$ cat config.mk
export PLATFORM = ihp-sg13g2
export DESIGN_NAME = fetch_unit
export DESIGN_NICKNAME = d
export VERILOG_FILES = /design/src/rtl/fetch_unit.sv
export SDC_FILE = /design/constraint.sdc
export NUM_CORES = 1
export LEC_CHECK = 0
export ABC_AREA = 1
export BUFFER_PORTS_ARGS = -buffer_cell sg13g2_buf_4
export CORE_AREA = 24 24 167 170
export DETAILED_ROUTE_END_ITERATION = 16
export DIE_AREA = 0 0 191 194
export GPL_TIMING_DRIVEN = 0
export PLACE_DENSITY = 0.82
export SLEW_MARGIN = 20
export SYNTH_ARGS = -nofsm -noshare
export SYNTH_HDL_FRONTEND = slang
export SYNTH_SLANG_ARGS = --single-unit
$ cat constraint.sdc
create_clock -name clk -period 2.55 [get_ports clk]
set_clock_uncertainty 0.2 [all_clocks]
set_input_delay 0.51 -clock clk [delete_from_list [all_inputs] [get_ports clk]]
set_output_delay 0.51 -clock clk [all_outputs]
set_load 0.01 [all_outputs]
$ cat src/rtl/fetch_unit.sv
// Instruction fetch stage: PC, combinational imem address, registered valid/ready output slot.
// Optional FETCH_PERF_EN adds perf_fetched / perf_flushed counters.
//
// state   | meaning
// --------+------------------------------------------------------------
// FETCH   | fetching one word per free slot cycle
// DRAIN   | PC past end of memory; waiting for the slot to empty
// HALT    | stopped; only reset exits
module fetch_unit #(
  parameter int          ADDR_W    = 5,
  parameter int          MEM_WORDS = 32,
  parameter logic [31:0] RESET_PC  = 32'h00000000
) (
  input  logic              clk,
  input  logic              reset,
  output logic [ADDR_W-1:0] im_addr,
  input  logic [31:0]       im_inst,
  output logic              out_valid,
  input  logic              out_ready,
  output logic [31:0]       out_inst,
  output logic [31:0]       out_pc,
  input  logic              redirect_valid,
  input  logic [31:0]       redirect_target,
  output logic              halted,
`ifdef FETCH_PERF_EN
  output logic [15:0]       perf_fetched,
  output logic [15:0]       perf_flushed,
`endif
  output logic              misalign_err
);

  localparam logic [31:0] MEM_BYTES = 32'(MEM_WORDS * 4);
  localparam logic [31:0] NOP       = 32'h00000013;

  localparam logic [1:0] S_FETCH = 2'd0;
  localparam logic [1:0] S_DRAIN = 2'd1;
  localparam logic [1:0] S_HALT  = 2'd2;

  logic [1:0]  state;
  logic [31:0] pc;
  logic [31:0] pc_next4;
  logic        slot_free;
  logic        redir_mis;
  logic        redir_oor;
  logic        pc_in;
  logic        active;
  logic        load;

  assign im_addr   = pc[ADDR_W+1:2];
  assign pc_next4  = pc + 32'd4;
  assign slot_free = !out_valid || out_ready;
  assign redir_mis = redirect_target[1:0] != 2'b00;
  assign redir_oor = redirect_target >= MEM_BYTES;
  assign pc_in     = pc < MEM_BYTES;
  assign active    = (state == S_FETCH) || (state == S_DRAIN);
  assign load      = (state == S_FETCH) && !redirect_valid && slot_free && pc_in;
  assign halted    = (state == S_HALT);

  always_ff @(posedge clk) begin
    if (reset) begin
      state        <= S_FETCH;
      pc           <= RESET_PC;
      out_valid    <= 1'b0;
      out_inst     <= NOP;
      out_pc       <= 32'h0;
      misalign_err <= 1'b0;
    end else begin
      case (state)
        S_FETCH, S_DRAIN: begin
          if (redirect_valid) begin
            // a redirect always flushes the slot; a concurrent handshake still counts as a transfer
            out_valid <= 1'b0;
            if (redir_mis) begin
              misalign_err <= 1'b1;
              state        <= S_HALT;
            end else begin
              pc    <= redirect_target;
              state <= redir_oor ? S_DRAIN : S_FETCH;
            end
          end else if (state == S_FETCH) begin
            if (load) begin
              out_inst  <= im_inst;
              out_pc    <= pc;
              out_valid <= 1'b1;
              pc        <= pc_next4;
              if (pc_next4 >= MEM_BYTES) state <= S_DRAIN;
            end else if (out_ready) begin
              out_valid <= 1'b0;
            end
          end else if (slot_free) begin
            // slot empties this edge (or already empty): nothing left to hand over
            out_valid <= 1'b0;
            state     <= S_HALT;
          end
        end
        default: begin
          out_valid <= 1'b0;
          state     <= S_HALT;
        end
      endcase
    end
  end

`ifdef FETCH_PERF_EN
  logic flush;
  assign flush = active && redirect_valid && out_valid && !out_ready;

  always_ff @(posedge clk) begin
    if (reset) begin
      perf_fetched <= 16'h0;
      perf_flushed <= 16'h0;
    end else begin
      if (load)  perf_fetched <= perf_fetched + 16'd1;
      if (flush) perf_flushed <= perf_flushed + 16'd1;
    end
  end
`else
  logic unused_active;
  assign unused_active = active;
`endif

endmodule

## Word level (Yosys, flattened, before mapping)

Cells that the tools add are included.

- Register bits: 100
- Input port bits: 68
- Output and inout bits: 72
- Word-level logic and storage cells: 59

- Add/sub/neg operators: 1
- Magnitude comparators: 3
- Equal/unequal tests: 9
- Multiplexer cells: 16
- Bitwise logic cells: 2
- Reduce and logical (&&, ||, !) cells: 21

Operators by type and width:

| operator | number |
|---|---|
| 2-to-1 mux 32 bit | 4 |
| >= comparator 32 x 8 -> 1 bit (second input constant) | 2 |
| adder 32 x 3 -> 32 bit (second input constant) | 1 |
| < comparator 32 x 8 -> 1 bit (second input constant) | 1 |
| 2-to-1 mux 2 bit | 7 |
| != test 4 bit (second input constant) | 3 |
| AND reduction 3 bit | 3 |
| AND reduction 4 bit | 2 |
| nonzero test 2 bit | 4 |
| != test 3 bit (second input constant) | 2 |
| 2-to-1 mux 1 bit | 5 |
| OR reduction 2 bit | 2 |
| logical AND 1 bit | 3 |
| != test 3 x 2 -> 1 bit (second input constant) | 1 |
| nonzero test 3 bit | 1 |
| OR reduction 3 bit | 1 |
| equality test 2 x 1 -> 1 bit (second input constant) | 1 |
| equality test 2 bit (second input constant) | 1 |
| zero test 1 bit | 2 |
| zero test 2 bit | 1 |
| != test 2 bit (second input constant) | 1 |
| NOT 1 bit | 2 |
| AND reduction 2 bit | 1 |
| logical OR 1 bit | 1 |

## Longest topological paths before layout

Gate-level depths: netlist (run 1).

- Depth in word-level cells: 8
- Gate-level depth with buffers: 22
- Gate-level depth less buffers: 22

## Worst setup path before layout (run 1)

Ideal clock, no wire load.

- Path type: register -> register
- Start: reg pc[3]
- End: reg state[0]
- Library setup time: 118 ps
- Data arrival time: 2141 ps
- Data required time: 2232 ps
- Path slack: 91 ps
- Cell stages (with the launch flop): 19
- Buffers on the path: 0
- Clock period less this slack: 2459 ps
- Cell sequence: dfrbpq_1 > nand3_1 > nor3_2 > nand4_1 > nor3_2 > nand4_1 > nor3_2 > nand4_1 > nor3_2 > nand2_2 > xnor2_1 > nor2_2 > nor2b_2 > nand3_1 > nand2_1 > nand2_2 > nand2_1 > nand2b_2 > nor2b_2

- Word-level cells in the longest chain between the ends: 4
- Elaborated cells between the ends (all ways): 7
- Classes of those cells: 1 x add/sub; 2 x order compare; 2 x eq/ne; 2 x reduce/logical

Ends and longest elaborated chain:

| item | line | text |
|---|---|---|
| start, declared | 40 | `logic [31:0] pc;` |
| start signal, assigned | 77 | `pc <= redirect_target;` |
| start signal, assigned | 85 | `pc <= pc_next4;` |
| adder 32 x 3 -> 32 bit or < comparator 32 x 8 -> 1 bit (tied branches) | 50, 54 |  |
| >= comparator 32 x 8 -> 1 bit or logical AND 1 bit (tied branches) | 86, 56 |  |
| != test 3 x 2 -> 1 bit (no line) or != test 3 bit (tied branches) | - |  |
| AND reduction 3 bit (no line) * | - |  |
| end signal, assigned | 78 | `state <= redir_oor ? S_DRAIN : S_FETCH;` |
| end, declared | 39 | `logic [1:0] state;` |

Mark *: on every way between the ends. The rest lies on a longest branch, timed or not.
A chain may end at the register's enable or synchronous reset.

## Final worst setup path (run 1)

- Start: reg pc[2]
- End: reg state[0]

Same word-level chain as after synthesis.

==> results of run 1 <==
power by group through the flow:
| stage | registers [uW] | clock network [uW] | logic, uW |
|---|---|---|---|
| 2_1_floorplan | 2530 | 0 | 418 |
| 3_3_place_gp | 2520 | 0 | 819 |
| 3_5_place_dp | 2530 | 0 | 868 |
| 4_1_cts | 2510 | 1460 | 878 |
| 5_1_grt | 2520 | 1500 | 975 |
| 6_report | 2510 | 1430 | 883 |
cells by family after synthesis:
family	count (synthesis)	synth area share, %
flip-flops	100	54.3
buffers and inverters	116	7.92
AND/OR/NAND/NOR	183	19.0
XOR/XNOR	9	1.45
other	1	0.0804
AO/OA/AOI/OAI	167	17.2
critical path, cell delays in order (launching register included):
cell             delay (ns)
sg13g2_dfrbpq_2        0.20
sg13g2_nand2_2         0.09
sg13g2_nor3_2          0.11
sg13g2_nand4_1         0.19
sg13g2_nor3_2          0.12
sg13g2_nand4_1         0.13
sg13g2_buf_1           0.11
sg13g2_nor3_2          0.09
sg13g2_nand4_1         0.19
sg13g2_nor3_2          0.16
sg13g2_nand4_1         0.20
sg13g2_buf_1           0.12
sg13g2_xnor2_1         0.11
sg13g2_nor2_2          0.07
sg13g2_nand3_1         0.08
sg13g2_nand2_1         0.05
sg13g2_nand2_2         0.05
sg13g2_nand2_1         0.04
sg13g2_nand2b_2        0.04
sg13g2_nor2b_2         0.08
final timing paths:
kind	start	endpoint	depth (start not counted)
min	out_pc[24]	out_pc[24]	1
min reg2reg	out_pc[24]	out_pc[24]	1
max reg2reg	pc[2]	state[0]	19
max	pc[2]	state[0]	19
stage by stage:
step / TNS [ns] / setup slack [ns]
final: -0.0248 / -0.0248
after global routing: -0.159 / -0.159
after CTS: -0.0466 / -0.0466
after detailed placement: -9.12 / -0.471
after global placement: -0.686 / -0.276
after floorplan: 0 / 0.0914
final cells by class:
class	instances	area (sq um)
buffer	42	312
clock inverter	12	65.3
inverter	74	405
fill	1020	6950
tie	100	726
multi-input combinational	359	3430
clock buffer	17	749
sequential	100	4900
timing repair buffer	191	2400
sequential cells by signal, summed over array words and instances, names as in the netlist:
| signal | count |
|---|---|
| state | 2 |
| misalign_err | 1 |
| out_inst | 32 |
| out_valid | 1 |
| pc | 32 |
| out_pc | 32 |
routing by layer:
layer   vias to the layer above  global-route usage, %  part of all wire (%)
Metal5                        -                      0                 0.027
Metal4                        2                 0.0491                   3.3
Metal3                      125                   12.4                    43
Metal2                     2168                   21.2                    54
Metal1                     2529                      -                     -
layout by cell type (no fill, tap or decap), drive strengths merged, types with 12 or more instances in the layout:
master / netlist / layout
a21oi: 82 / 82
dfrbpq: 100 / 100
nand3: 12 / 12
inv: 74 / 86
nand4: 12 / 12
and3: 26 / 26
o21ai: 74 / 74
tiehi: 1 / 100
buf: 42 / 250
nor3: 21 / 21
nor2: 27 / 27
nand2: 61 / 61
timing repair:
| item | 4_1_cts | 5_1_grt |
|---|---|---|
| hold buffers | 0 | 0 |
| gates resized for setup | 6 | 6 |
| pin swaps | 12 | 12 |
| cloned | 0 | 0 |
| endpoints found under the hold margin | 0 | 0 |
| setup buffers | 13 | 8 |
| setup endpoints to repair | 16 | 18 |
==> load_flow_metrics.sql, run 1 <==
INSERT INTO impl_metrics (metric_group, metric, value, unit) VALUES
('pwr', 'switching_share', '21.8', '%'),
('global_route', 'grt_antenna_before_repair', '0', ''),
('clocking', 'htree_num_levels', '4', ''),
('job', 'max_cap_viols', '0', ''),
('worst_setup_path', 'timing.critical_path.arrival', '2.55', 'ns'),
('placement', 'buffer_ports.inserted', '138', ''),
('placement', 'dp.cells', '845', ''),
('timing', 'slew_headroom', '88.6', '%'),
('timing', 'fin_hold_ws', '0.0827', 'ns'),
('global_route', 'gr-total-overflow', '0', ''),
('detailed_routing', 'metal4_wire_len', '748', 'um'),
('finish', 'finalNonFillerCells', '895', ''),
('finish', 'flow.area_growth_from_synthesis', '43.9', '%'),
('worst_setup_path', 'timing.critical_path.required', '2.53', 'ns'),
('detailed_routing', 'detail-route-antenna-nets', '0', ''),
('detailed_routing', 'detail_route.drc_violations', '0', ''),
('clocking', 'clock_tree.buffer_depth', '2', ''),
('logic_synthesis', 'synth_most_common_cell', 'sg13g2_dfrbpq_1', ''),
('logic_synthesis', 'synthesis.yosys.warnings', '1', ''),
('clocking', 'tritoncts', 'done', ''),
('timing', 'grt_setup_unrepaired', 'true', ''),
('logic_synthesis', 'ys_top_cells_by_area', 'sg13g2_dfrbpq_1, sg13g2_a21oi_1, sg13g2_o21ai_1', ''),
('clocking', 'cts.sink_count', '100', ''),
('timing', 'tightestPinTransition', '0.285', 'ns'),
('global_route', 'grt_util_all_layers', '8.15', '%'),
('floorplan', 'die_w', '191', 'um'),
('worst_setup_path', 'timing.critical_path.from_type', 'flop', ''),
('floorplan', 'die_y', '194', 'um'),
('timing', 'timing.fmax', '388', 'MHz'),
('logic_synthesis', 'ys_ff_latch', '100', ''),
('timing', 'finalMaxSlewViolations', '0', ''),
('timing', 'report.final.setup_viol', '1', ''),
('placement', 'placement.cell_area', '12000', 'sq um'),
('finish', 'num_antenna_cells', '0', ''),
('worst_hold_path', 'worst_min_delay_path_category', 'flop to flop', ''),
('logic_synthesis', 'synth_flop_cell', 'sg13g2_dfrbpq_1', ''),
('clocking', 'clock_latency', '0.29', 'ns'),
('global_route', 'first_global_vias', '4959', ''),
('timing', 'drv_fanout', '1', ''),
('worst_setup_path', 'worstSetupPathType', 'flop to flop', ''),
('logic_synthesis', 'synth.distinct_cells', '25', ''),
('floorplan', 'num_tap_cells', '0', ''),
('pwr', 'total_leakage_power', '0.520', 'uW'),
('detailed_routing', 'detail_route.vias_per_cell', '5.39', ''),
('floorplan', 'std_cell_rows', '37', ''),
('detailed_routing', 'routedWlPerCell', '25.1', 'um'),
('logic_synthesis', 'syn-cell-area', '9030', 'sq um'),
('pwr', 'vdd_ir_drop_max', '0.00487', 'V'),
('detailed_routing', 'wl_metal2', '12.1', 'mm'),
('finish', 'drive_gt1_share', '20.8', '%'),
('global_route', 'largest_net_degree_at_the_start_of_global_routing', '17', ''),
('detailed_routing', 'vias', '4824', ''),
('floorplan', 'floorplan.initialDensity', '45.3', '%'),
('run_status', 'failed_checks', 'fanout limit, setup timing', ''),
('timing', 'finalWorstSetupSlack', '-0.0248', 'ns'),
('logic_synthesis', 'yosysSeqAreaShare', '54.3', '%'),
('pwr', 'clock_power_share', '29.6', '%'),
('logic_synthesis', 'post-synth-top-area-cell', 'sg13g2_dfrbpq_1', ''),
('floorplan', 'pin_count', '140', ''),
('pwr', 'combPwrFrac', '18.3', '%'),
('detailed_routing', 'drtIter0Drc', '331', ''),
('placement', 'routabilityCongestion', '0.537', ''),
('floorplan', 'core_area', '19900', 'sq um'),
('detailed_routing', 'wl_metal3', '9.60', 'mm'),
('detailed_routing', 'dr.pass1.iters', '4', ''),
('finish', 'final_cell_area', '13000', 'sq um'),
('run_status', 'run_status', 'complete, but fails checks', ''),
('pwr', 'design_power_total', '4820', 'uW'),
('detailed_routing', 'detail_route.wirelength', '22.5', 'mm'),
('pwr', 'switching_power', '1050', 'uW'),
('worst_setup_path', 'cp_max_fo', '4', '');
Power figures use the tool's default switching activity.
==> inputs of run 2 (changes only) <==
Settings changed: HOLD_SLACK_MARGIN set to 0.15.
==> run 2 against run 1 <==
Effect of this change:
- the flow still finishes with violations (fanout limit, setup timing)
- final area rose by 8.0%
- clock power barely moved
- register-to-register slack barely moved
- non-clock buffer count rose by 64
- via count rose by 9.1%
- combinational power rose by 18%
- global-route usage rose by 0.83 points
- maximum frequency barely moved
- critical path depth rose by 3
- sequential share of layout area fell by 2.8 points
- clock-buffer cell count did not move
- largest cell class unchanged
==> load_flow_metrics.sql, run 2 (synthesis gave the netlist of run 1 again) <==
INSERT INTO impl_metrics (metric_group, metric, value, unit) VALUES
('clocking', 'ctsRootBufferMaster', 'sg13g2_buf_8', ''),
('worst_setup_path', 'timing.critical_path.required', '2.53', 'ns'),
('finish', 'mostFrequentLayoutCells', 'sg13g2_buf_4, sg13g2_tiehi, sg13g2_dfrbpq_1', ''),
('global_route', 'largest_net_degree_at_the_start_of_global_routing', '17', ''),
('pwr', 'switching_power', '1090', 'uW'),
('floorplan', 'std_cell_rows', '37', ''),
('worst_setup_path', 'critPathSlowestCell', 'sg13g2_dfrbpq_2', ''),
('pwr', 'clock_power_share', '28.8', '%'),
('detailed_routing', 'metal4_wire_len', '1.20', 'mm'),
('pwr', 'total_leakage_power', '0.487', 'uW'),
('clocking', 'clock_latency', '0.29', 'ns'),
('global_route', 'gr-total-overflow', '0', ''),
('finish', 'layout.area.seq', '4900', 'sq um'),
('placement', 'place_ws', '-0.471', 'ns'),
('floorplan', 'core_area', '19900', 'sq um'),
('timing', 'drv_fanout', '1', ''),
('finish', 'final_nets', '1017', ''),
('detailed_routing', 'routedWlPerCell', '26.0', 'um'),
('floorplan', 'floorplan.initialDensity', '45.3', '%'),
('detailed_routing', 'vias', '5265', ''),
('run_status', 'failed_checks', 'fanout limit, setup timing', ''),
('global_route', 'grt_pass1_wl', '37.3', 'mm'),
('timing', 'timing.fmax', '389', 'MHz'),
('worst_setup_path', 'timing.critical_path.slowest_cell_delay', '0.20', 'ns'),
('clocking', 'clock_pin_slew_reported_for_the_worst_setup_and_hold_paths_after_clock_tree_synthesis', '0.03', 'ns'),
('placement', 'dpl.hpwl', '18.4', 'mm'),
('finish', 'finalNonFillerCells', '959', ''),
('run_status', 'run_status', 'complete, but fails checks', ''),
('pwr', 'power_report.internal_total', '3880', 'uW'),
('worst_setup_path', 'cp_num_buf_inv', '4', ''),
('finish', 'multi_input_comb_area', '3430', 'sq um'),
('floorplan', 'die_y', '194', 'um'),
('timing', 'grt_setup_unrepaired', 'true', ''),
('clocking', 'clock_tree.buffer_depth', '2', ''),
('worst_setup_path', 'cp_max_fo', '4', ''),
('timing', 'slew_headroom', '88.9', '%'),
('timing', 'post_route_clock_period_utilization', '101', '%'),
('global_route', 'grt_antenna_before_repair', '0', ''),
('finish', 'post-route-util', '70.4', '%'),
('pwr', 'design_power_total', '4980', 'uW'),
('finish', 'flow.area_growth_from_synthesis', '55.4', '%'),
('clocking', 'cts_inserted_buffers', '17', ''),
('detailed_routing', 'drtIter0Drc', '363', ''),
('finish', 'filler_cell_count', '909', ''),
('detailed_routing', 'wl_metal2', '13.6', 'mm'),
('placement', 'routabilityCongestion', '0.537', ''),
('timing', 'layout_min_cycle_time', '2.57', 'ns'),
('pwr', 'powerDensity', '355', 'nW/um^2'),
('floorplan', 'num_tap_cells', '0', ''),
('clocking', 'cts.sink_count', '100', ''),
('detailed_routing', 'wl_metal3', '10.1', 'mm'),
('timing', 'finalMaxSlewViolations', '0', ''),
('detailed_routing', 'dr.pass1.iters', '4', ''),
('pwr', 'switching_share', '21.9', '%'),
('detailed_routing', 'detail_route.vias_per_cell', '5.49', ''),
('detailed_routing', 'detail-route-antenna-nets', '0', ''),
('global_route', 'first_global_vias', '5373', ''),
('worst_setup_path', 'cpLargestDelayFamily', 'simple AND/OR/NAND/NOR gates', ''),
('worst_setup_path', 'timing.critical_path.from_type', 'flop', ''),
('worst_hold_path', 'worst_min_delay_path_category', 'flop to flop', ''),
('finish', 'drive_gt1_share', '19.5', '%'),
('pwr', 'vdd_ir_drop_max', '0.00486', 'V'),
('worst_setup_path', 'endpoint_kind', 'flop', ''),
('pwr', 'power_frac_seq', '50.3', '%'),
('floorplan', 'die_w', '191', 'um'),
('job', 'max_cap_viols', '0', ''),
('timing', 'finalWorstSetupSlack', '-0.0222', 'ns'),
('placement', 'buffer_ports.inserted', '138', ''),
('worst_setup_path', 'worstSetupPathType', 'flop to flop', ''),
('finish', 'largestRegisters', 'out_inst x32, out_pc x32, pc x32', ''),
('timing', 'report.final.setup_viol', '1', ''),
('detailed_routing', 'detail_route.wirelength', '24.9', 'mm'),
('timing', 'final_hold_viol_count', '0', ''),
('global_route', 'grt_util_all_layers', '8.98', '%'),
('placement', 'dp.cells', '845', ''),
('worst_setup_path', 'timing.critical_path.arrival', '2.55', 'ns'),
('floorplan', 'die_area', '37100', 'sq um'),
('timing', 'tightestPinTransition', '0.278', 'ns'),
('finish', 'layout_commonest_cell', 'sg13g2_buf_4', ''),
('pwr', 'combPwrFrac', '20.9', '%'),
('floorplan', 'pin_count', '140', ''),
('finish', 'num_antenna_cells', '0', ''),
('clocking', 'htree_num_levels', '4', ''),
('worst_setup_path', 'crit_chain', 'nand3_1 -> nor3_2 -> nand4_1 -> buf_2 -> nor3_2 -> nand4_1 -> buf_2 -> nor3_2 -> nand4_1 -> buf_2 -> buf_1 -> xnor2_1 -> nor2_1 -> nand2_1 -> nor2_2 -> nor2b_2 -> nand3_1 -> nand2_1 -> nand2_2 -> nand2_1 -> nand2b_2 -> nor2b_2', ''),
('detailed_routing', 'detail_route.drc_violations', '0', ''),
('clocking', 'tritoncts', 'done', '');
[run 2: cell types whose count changed in the layout (fill, tap and decap cells not counted)]
cell | previous run | this run
sg13g2_buf_2 | 5 | 6
sg13g2_dlygate4sd3_1 | 0 | 63
[run 2: path summary, 6_finish.rpt]
kind,start,end,slack (ns),depth (start not counted)
max,pc[2],state[0],-0.02,22
max reg2reg,pc[2],state[0],-0.02,22
min,pc[28],pc[28],0.14,2
min reg2reg,pc[28],pc[28],0.14,2
[run 2: metal layers]
metal / vias up / part of all wire (%) / track usage (%)
Metal1: 2660 / - / -
Metal2: 2398 / 54 / 24.2
Metal3: 203 / 41 / 13.0
Metal4: 4 / 4.8 / 0.0491
Metal5: - / 0.056 / 0
[run 2: through the flow]
stage | instance area [sq um] | hold WS, ns | setup TNS, ns
after CTS | 13900 | 0.151 | -0.0466
after detailed placement | 12000 | 0.0769 | -9.12
after global placement | 11700 | 0.0755 | -0.686
final | 14000 | 0.145 | -0.0222
after global routing | 14000 | 0.156 | -0.275
after floorplan | 9750 | 0.0588 | 0
[run 2: final cells by class]
type	instances	share of cell area [%]
buffer	42	2.22
clock buffer	17	5.34
multi-input combinational	359	24.5
timing repair buffer	255	24.5
inverter	74	2.88
tie	100	5.17
sequential	100	35.0
clock inverter	12	0.466
[run 2: worst min-delay path, stage by stage (launching register included)]
cell	delay [ns]
sg13g2_dfrbpq_1	0.20
sg13g2_nand2_1	0.05
sg13g2_a21oi_1	0.06
[run 2: timing repair]
item / CTS / global route
pin swaps: 12 / 14
resized for setup: 6 / 6
setup buffers: 13 / 9
hold buffers: 63 / 0
endpoints found under the setup margin: 16 / 18
endpoints found under the hold margin: 63 / 0
[run 2: power by group through the flow]
stage / logic, uW / registers (uW) / clock network, uW
2_1_floorplan: 418 / 2530 / 0
3_3_place_gp: 819 / 2520 / 0
3_5_place_dp: 868 / 2530 / 0
4_1_cts: 1010 / 2500 / 1460
5_1_grt: 1130 / 2520 / 1510
6_report: 1040 / 2500 / 1430
